**src/rtl/pic8_controller.sv**
```systemverilog
// rtl/pic8_controller.sv - eight-input fully nested priority interrupt controller
// Optional level-triggered capture: define PIC_LEVEL_TRIG_EN.
module pic8_controller #(
  parameter logic [15:0] VEC_BASE = 16'h0000,
  parameter logic [7:0]  IMR_RST  = 8'hFF
) (
  input  logic        clk,
  input  logic        rst_n,
  input  logic [7:0]  irq,
  input  logic        intack,
  output logic        INT,
  output logic [15:0] vector,
  input  logic        cs,
  input  logic        we,
  input  logic        a0,
  input  logic [15:0] wdata,
  output logic [15:0] rdata
);

  typedef enum logic [1:0] {S_IDLE, S_REQ, S_ACK} state_t;

  state_t      r_state;
  logic [7:0]  r_irr;
  logic [7:0]  r_isr;
  logic [7:0]  r_imr;
  logic [2:0]  r_cur;
  logic        r_int;
  logic [15:0] r_vector;

  logic [7:0]  w_set;
  logic [7:0]  w_allow;
  logic [7:0]  w_elig;
  logic [7:0]  w_isr_low;
  logic [7:0]  w_eoi_clr;
  logic [7:0]  w_ack_clr;
  logic [2:0]  w_win;
  logic        w_any;
  logic        w_wr;
  logic        w_ack;
  logic        w_unused;

`ifdef PIC_LEVEL_TRIG_EN
  assign w_set = irq;
`else
  logic [7:0] r_irq_d;
  assign w_set = irq & ~r_irq_d;

  always_ff @(posedge clk or negedge rst_n) begin
    if (!rst_n) r_irq_d <= 8'h00;
    else        r_irq_d <= irq;
  end
`endif

  // Only levels strictly above the highest-priority in-service level may interrupt.
  always_comb begin
    logic v_blk;
    v_blk   = 1'b0;
    w_allow = 8'h00;
    for (int i = 0; i < 8; i++) begin
      v_blk      = v_blk | r_isr[i];
      w_allow[i] = ~v_blk;
    end
  end

  assign w_elig = r_irr & ~r_imr & w_allow;
  assign w_any  = |w_elig;

  always_comb begin
    w_win = 3'd0;
    for (int i = 7; i >= 0; i--) begin
      if (w_elig[i]) w_win = 3'(i);
    end
  end

  assign w_wr      = cs & we;
  assign w_ack     = (r_state == S_REQ) & intack;
  assign w_isr_low = r_isr & (~r_isr + 8'd1);
  assign w_ack_clr = w_ack ? (8'h01 << r_cur) : 8'h00;

  always_comb begin
    w_eoi_clr = 8'h00;
    if (w_wr && a0) begin
      if (wdata[3]) w_eoi_clr = 8'h01 << wdata[2:0];
      else          w_eoi_clr = w_isr_low;
    end
  end

  always_ff @(posedge clk or negedge rst_n) begin
    if (!rst_n) begin
      r_state  <= S_IDLE;
      r_irr    <= 8'h00;
      r_isr    <= 8'h00;
      r_imr    <= IMR_RST;
      r_cur    <= 3'd0;
      r_int    <= 1'b0;
      r_vector <= VEC_BASE;
    end else begin
      // New captures override an acknowledge clear of the same bit.
      r_irr <= (r_irr & ~w_ack_clr) | w_set;
      r_isr <= (r_isr & ~w_eoi_clr) | w_ack_clr;
      if (w_wr && !a0) r_imr <= wdata[7:0];

      case (r_state)
        S_IDLE: begin
          if (w_any) begin
            r_cur    <= w_win;
            r_state  <= S_REQ;
            r_int    <= 1'b1;
            r_vector <= VEC_BASE + {13'd0, w_win};
          end
        end
        S_REQ: begin
          if (intack) begin
            r_state <= S_ACK;
            r_int   <= 1'b0;
          end
        end
        S_ACK: begin
          if (!intack) begin
            r_state  <= S_IDLE;
            r_vector <= VEC_BASE;
          end
        end
        default: begin
          r_state  <= S_IDLE;
          r_int    <= 1'b0;
          r_vector <= VEC_BASE;
        end
      endcase
    end
  end

  assign INT      = r_int;
  assign vector   = r_vector;
  assign rdata    = !cs ? 16'h0000 : (a0 ? {8'h00, r_imr} : {r_isr, r_irr});
  assign w_unused = &{1'b0, wdata[15:8]};

endmodule
```
**config.mk**
```make
export PLATFORM = asap7
export DESIGN_NAME = pic8_controller
export DESIGN_NICKNAME = d
export VERILOG_FILES = /design/src/rtl/pic8_controller.sv
export SDC_FILE = /design/constraint.sdc
export NUM_CORES = 1
export LEC_CHECK = 0
export ABC_AREA = 0
export BUFFER_PORTS_ARGS = -buffer_cell BUFx2_ASAP7_75t_R
export CAP_MARGIN = 20
export CORE_MARGIN = 1
export CORE_UTILIZATION = 40
export CORNER = TC
export CTS_CLUSTER_SIZE = 12
export DETAILED_ROUTE_END_ITERATION = 8
export GPL_TIMING_DRIVEN = 0
export PLACE_DENSITY = 0.62
export SLEW_MARGIN = 10
export SYNTH_ARGS = -nofsm -noshare
export SYNTH_HDL_FRONTEND = slang
export SYNTH_SLANG_ARGS = --single-unit
```
**constraint.sdc**
```tcl
# times in ps, capacitances in fF
create_clock -name clk -period 520 [get_ports clk]
set_input_delay 0 -clock clk [delete_from_list [all_inputs] [get_ports clk]]
set_output_delay 0 -clock clk [all_outputs]
set_load 1 [all_outputs]
```
# Yosys cells after proc, flatten, opt, wreduce, memory -nomap -nowiden
# Index checks and enable logic that the tools add are counted.
# totals
register_bits	54
out_inout_bits	33
elab_cells	80
# op_classes
addsub	1
n_eq_ne	5
shifts	2
mux	23
bitwise	32
reduce_logical	9
# op_table
cell	n
$mux 16	4
$and 8x8->8	6
$pmux 16 s3	1
$not 8->8	5
$mux 3	8
$mux 8	3
$or 8x8->8	2
$shl 1x3->8 const A	2
$not 1->1	10
$reduce_and 3->1	3
$add 8x1->8 const B	1
$reduce_or 8->1	1
$or 1x1->1	7
$mux 2	3
$ne 2x2->1 const B	3
$pmux 2 s3	1
$pmux 1 s3	1
$and 1x1->1	2
$eq 2x1->1 const B	1
$eq 2x2->1 const B	1
$logic_and 1x1->1	2
$logic_not 2->1	1
$mux 1	2
$reduce_and 2->1	1
$logic_not 1->1	1

# Longest topological paths before layout
# logic_depth
word_depth	19
ltp_mapped	7
depth_no_buf	6

# Least setup slack after synthesis
# OpenSTA, ideal clock, no wires.
# synth_path
kind	register to register
start	reg r_isr[0]
end	reg r_vector[0] (netlist: vector[0])
arrival_ps	276.6
required_time_ps	493.1
setup_slack_ps	216.5
path_stages_with_launch	8
n_path_buf	1
cell_sequence	DFFASRHQNx1 AND3x2 AO33x2 AO21x1 OA211x2 BUFx6f OR2x4 OAI21x1
# synth_between
elab_chain_cells	19
elab_cells_between_ends	29
classes_between	eq/ne (1); mux (10); bitwise (16); reduce/logical (2)
# synth_lines
element	line	text
start, declared	24	logic [7:0] r_isr;
start signal, assigned	100	r_isr <= (r_isr & ~w_eoi_clr) | w_ack_clr;
$or 1x1->1 (7 in a row)	60	v_blk = v_blk | r_isr[i];
$not 1->1	61	w_allow[i] = ~v_blk;
$and 8x8->8 (*)	65	assign w_elig = r_irr & ~r_imr & w_allow;
$mux 3 (8 in a row)	71	if (w_elig[i]) w_win = 3'(i);
$mux 16	105	if (w_any) begin
$pmux 16 s3	103	case (r_state)
end signal, assigned	109	r_vector <= VEC_BASE + {13'd0, w_win};
end, declared	28	logic [15:0] r_vector;
# Every way passes the cells marked *; elsewhere a longest branch is shown, timed or not. The select of a mux whose other input is x is not followed.
# A chain may end at the register's enable or synchronous reset.

# Worst setup path after layout
# layout_path
start	reg r_isr[0]
end	reg r_vector[1] (netlist: vector[1])
# Same word-level chain as after synthesis.

==> out/metrics.csv <==
stage,metric,value,unit
drt,Routed WL,734,microns
logic_synthesis,XOR/XNOR Fraction of Synth Area,0,
place,GP Congestion,0.549,
setup_path,"Arr. time, crit path",377,ps
drt,drt drc,0,
setup_path,crit-path max FO,9,
clock_network,"Clk Latency, worst-skew pair",55,ps
sta,Setup TNS Final,0,ps
setup_path,Crit path max-delay family,compound AO/OA/AOI/OAI gates,
outcome,status,finished clean,
floorplan,FP Rows,33,
clock_network,H-tree Lvls,2,
logic_synthesis,complex-gate fraction of the synthesized area,0.207,
sta,Slew headroom,0.545,
logic_synthesis,cell count after synthesis,233,
power,Pwr Density,7360,nW/um^2
setup_path,Worst Path Buf+Inv,1,
run,max_cap viols,0,
place,number of port buffers,40,
logic_synthesis,async set-or-reset flop fraction in the synthesized netlist,1.00,
setup_path,crit path cell chain,"AND3x2, AO33x2, AO21x1, OA211x2, BUFx6f, OA211x2, AO21x2",
grt,vias in the first global route,2553,
layout,diodes inserted,0,
logic_synthesis,cell taking the most area after synthesis,DFFASRHQNx1,
grt,total global-route track usage,0.0750,
sta,RSZ-0062 raised after global routing,false,
sta,number of setup violations in the final report,0,
drt,DRT antenna net count,0,
logic_synthesis,Synth Area per Inst,0.139,sq um
layout,synth-to-layout area growth,37.5,%
worst_hold_path,worst min path class,input pin to flip-flop,
logic_synthesis,"Cell Area, Synth",32.4,sq um
logic_synthesis,#FFs+latches synth,41,
setup_path,Critical Path Max Stage Delay,88,ps
setup_path,required time worst endpoint,571,ps
drt,DR iter-0 viols,39,
floorplan,Initial Util,0.405,
logic_synthesis,post-synthesis cell type count,28,
drt,Avg Vias per Cell,5.91,
power,Static Leak,30.7,nW
floorplan,Die ar.,121,sq um
logic_synthesis,Synth area leaders,"DFFASRHQNx1 (48%), AO21x1 (6.8%), NAND2x1 (4.6%)",
place,DP Cell Count,391,
clock_network,Longest Clk Path Bufs,2,
drt,TritonRoute pass-1 iters,3,
sta,fin crit share,0.626,
floorplan,Core ar.,79.9,sq um
setup_path,"Top cell by count, worst path",OA211x2,
setup_path,Setup crit end kind,flip-flop,
sta,post-route minimum period,326,ps
logic_synthesis,Synth Flop Type,DFFASRHQNx1,
clock_network,CTS root buf,BUFx2,
logic_synthesis,adder-cell share of the synthesized area,0,
drt,via count,2708,
floorplan,Die Height,11.0,microns
layout,fin nets,422,
power,peak supply drop,0.00177,V
layout,share of cells above drive strength 1,0.393,
clock_network,postcts setup bufs,0,
logic_synthesis,largest family of logic cells by synthesized area,simple AND/OR/NAND/NOR gates,
clock_network,post-CTS resize count,0,
logic_synthesis,most numerous cell in the Yosys netlist,DFFASRHQNx1,
setup_path,CP max-delay cell,DFFASRHQNx1,
clock_network,"Reg clk slew, reported paths",40,ps
drt,WL per Instance,1.60,microns
logic_synthesis,synth cell count leaders,"DFFASRHQNx1 (41), INVx1 (32), AO21x1 (25)",
floorplan,Die W,11.0,microns
sta,"Hold Vio Cnt, Final",0,
sta,Peak Freq,3070,MHz
setup_path,Crit Path Class,flip-flop to flip-flop,
floorplan,num ports,63,
clock_network,Clock Sinks,41,
logic_synthesis,Ys Warns,1,
logic_synthesis,Synth top area share,0.480,
logic_synthesis,simple-gate share of the synthesized area,0.220,
sta,Pins Over Slew Limit,0,
sta,Setup Skew,6.18,ps
place,final HPWL from detailed placement,543,microns
clock_network,CTS tree,built,
grt,total gr overflow,0,
clock_network,Num CTS Buffers,5,
layout,Non-Filler Instances,458,
setup_path,CP Launch Type,flip-flop,
grt,first-pass GRT wire length,1180,microns
sta,worst slew pin tran,146,ps
grt,largest net degree at the start of global routing,34,
logic_synthesis,post-synthesis sequential area ratio,0.480,
## sequential cells by signal, indices dropped and copies added, names as in the netlist
name	flops
INT	1
r_cur	3
r_isr	8
r_irr	8
r_state	2
vector	3
r_irq_d	8
r_imr	8
## cells in the final DEF, fill, tap and decap left out, drive strengths merged
master and count:
AND4 9, AO22 6, AND2 6, BUF 126
INV 33, NAND2 17, OR4 4, AO21 27
TIEHI 41, AO32 7, NOR2 15, AND3 9
AO33 2, DFFASRHQN 41, AND5 3, OA21 3
NAND3 2, OA211 10, AOI21 1, OAI21 7
TIELO 13, OR2 1, OR3 9
## path summary, 6_finish.rpt
check	from	to	slack [ps]	cells past startpoint
setup / recovery	r_isr[0]$_DFF_PN0_	vector[1]$_DFFE_PN0P_	194	7
hold / removal	intack	r_isr[4]$_DFF_PN0_	2	4
setup reg to reg	r_isr[0]$_DFF_PN0_	vector[1]$_DFFE_PN0P_	194	7
hold reg to reg	vector[0]$_DFFE_PN0P_	vector[0]$_DFFE_PN0P_	54	1
max in group asynchronous	rst_n	r_irr[3]$_DFF_PN0_	453	5
min in group asynchronous	rst_n	r_imr[7]$_DFFE_PN1P_	9	5
## report_power, final
part / internal (mW) / switching, mW
registers: 0.111 / 0.0272
logic: 0.0753 / 0.0649
clock network: 0.0187 / 0.0307
total: 0.205 / 0.123
## repair_timing
action                     4_1_cts  5_1_grt
hold buffers                    60        0
setup endpoints to repair        0        0
hold endpoints to repair        65        0
## stage by stage
stage                      util  power [mW]  cell area [sq um]  hold slack, ps  setup WS, ps
after floorplan               -       0.242               34.6           -26.7           216
after global placement    0.494       0.270               39.5            6.61           201
after detailed placement  0.494       0.271               39.5            6.77           199
after CTS                 0.557       0.328               44.5            1.17           195
after global routing      0.557       0.340               44.5           0.310           187
final                     0.557       0.327               44.5            2.33           194
## layout make-up
type	instances	area [sq um]
plain buffers	20	1.53
clock buffers	6	0.569
clock inverters	1	0.0729
fillers	502	35.4
inverters	32	1.40
multi-input cells	138	13.8
flip-flops and latches	41	15.5
well taps	66	1.92
tie cells	54	2.36
repair buffers	100	7.29
## worst register-to-register path, stage by stage (launching register included)
cell and delay, ps:
DFFASRHQNx1 88, AND3x2 40, AO33x2 49, AO21x1 25, OA211x2 33, BUFx6f 23, OA211x2 41, AO21x2 28
## per-layer routing
| layer | GRT usage | wire length [microns] | up-vias |
|---|---|---|---|
| M7 | 0 | 0 | - |
| M6 | 0 | 0 | 0 |
| M5 | 0.0223 | 29 | 0 |
| M4 | 0.0208 | 56 | 38 |
| M3 | 0.148 | 348 | 139 |
| M2 | 0.175 | 299 | 1470 |
| M1 | - | - | 1061 |
## cells by family (layout without fill, tap and decap cells)
family | Yosys count | count (layout)
AO/OA/AOI/OAI | 63 | 63
flip-flops | 41 | 41
AND/OR/NAND/NOR | 75 | 75
other | 2 | 54
buffers and inverters | 52 | 159
Note: power is estimated with default switching activity, not from simulation.
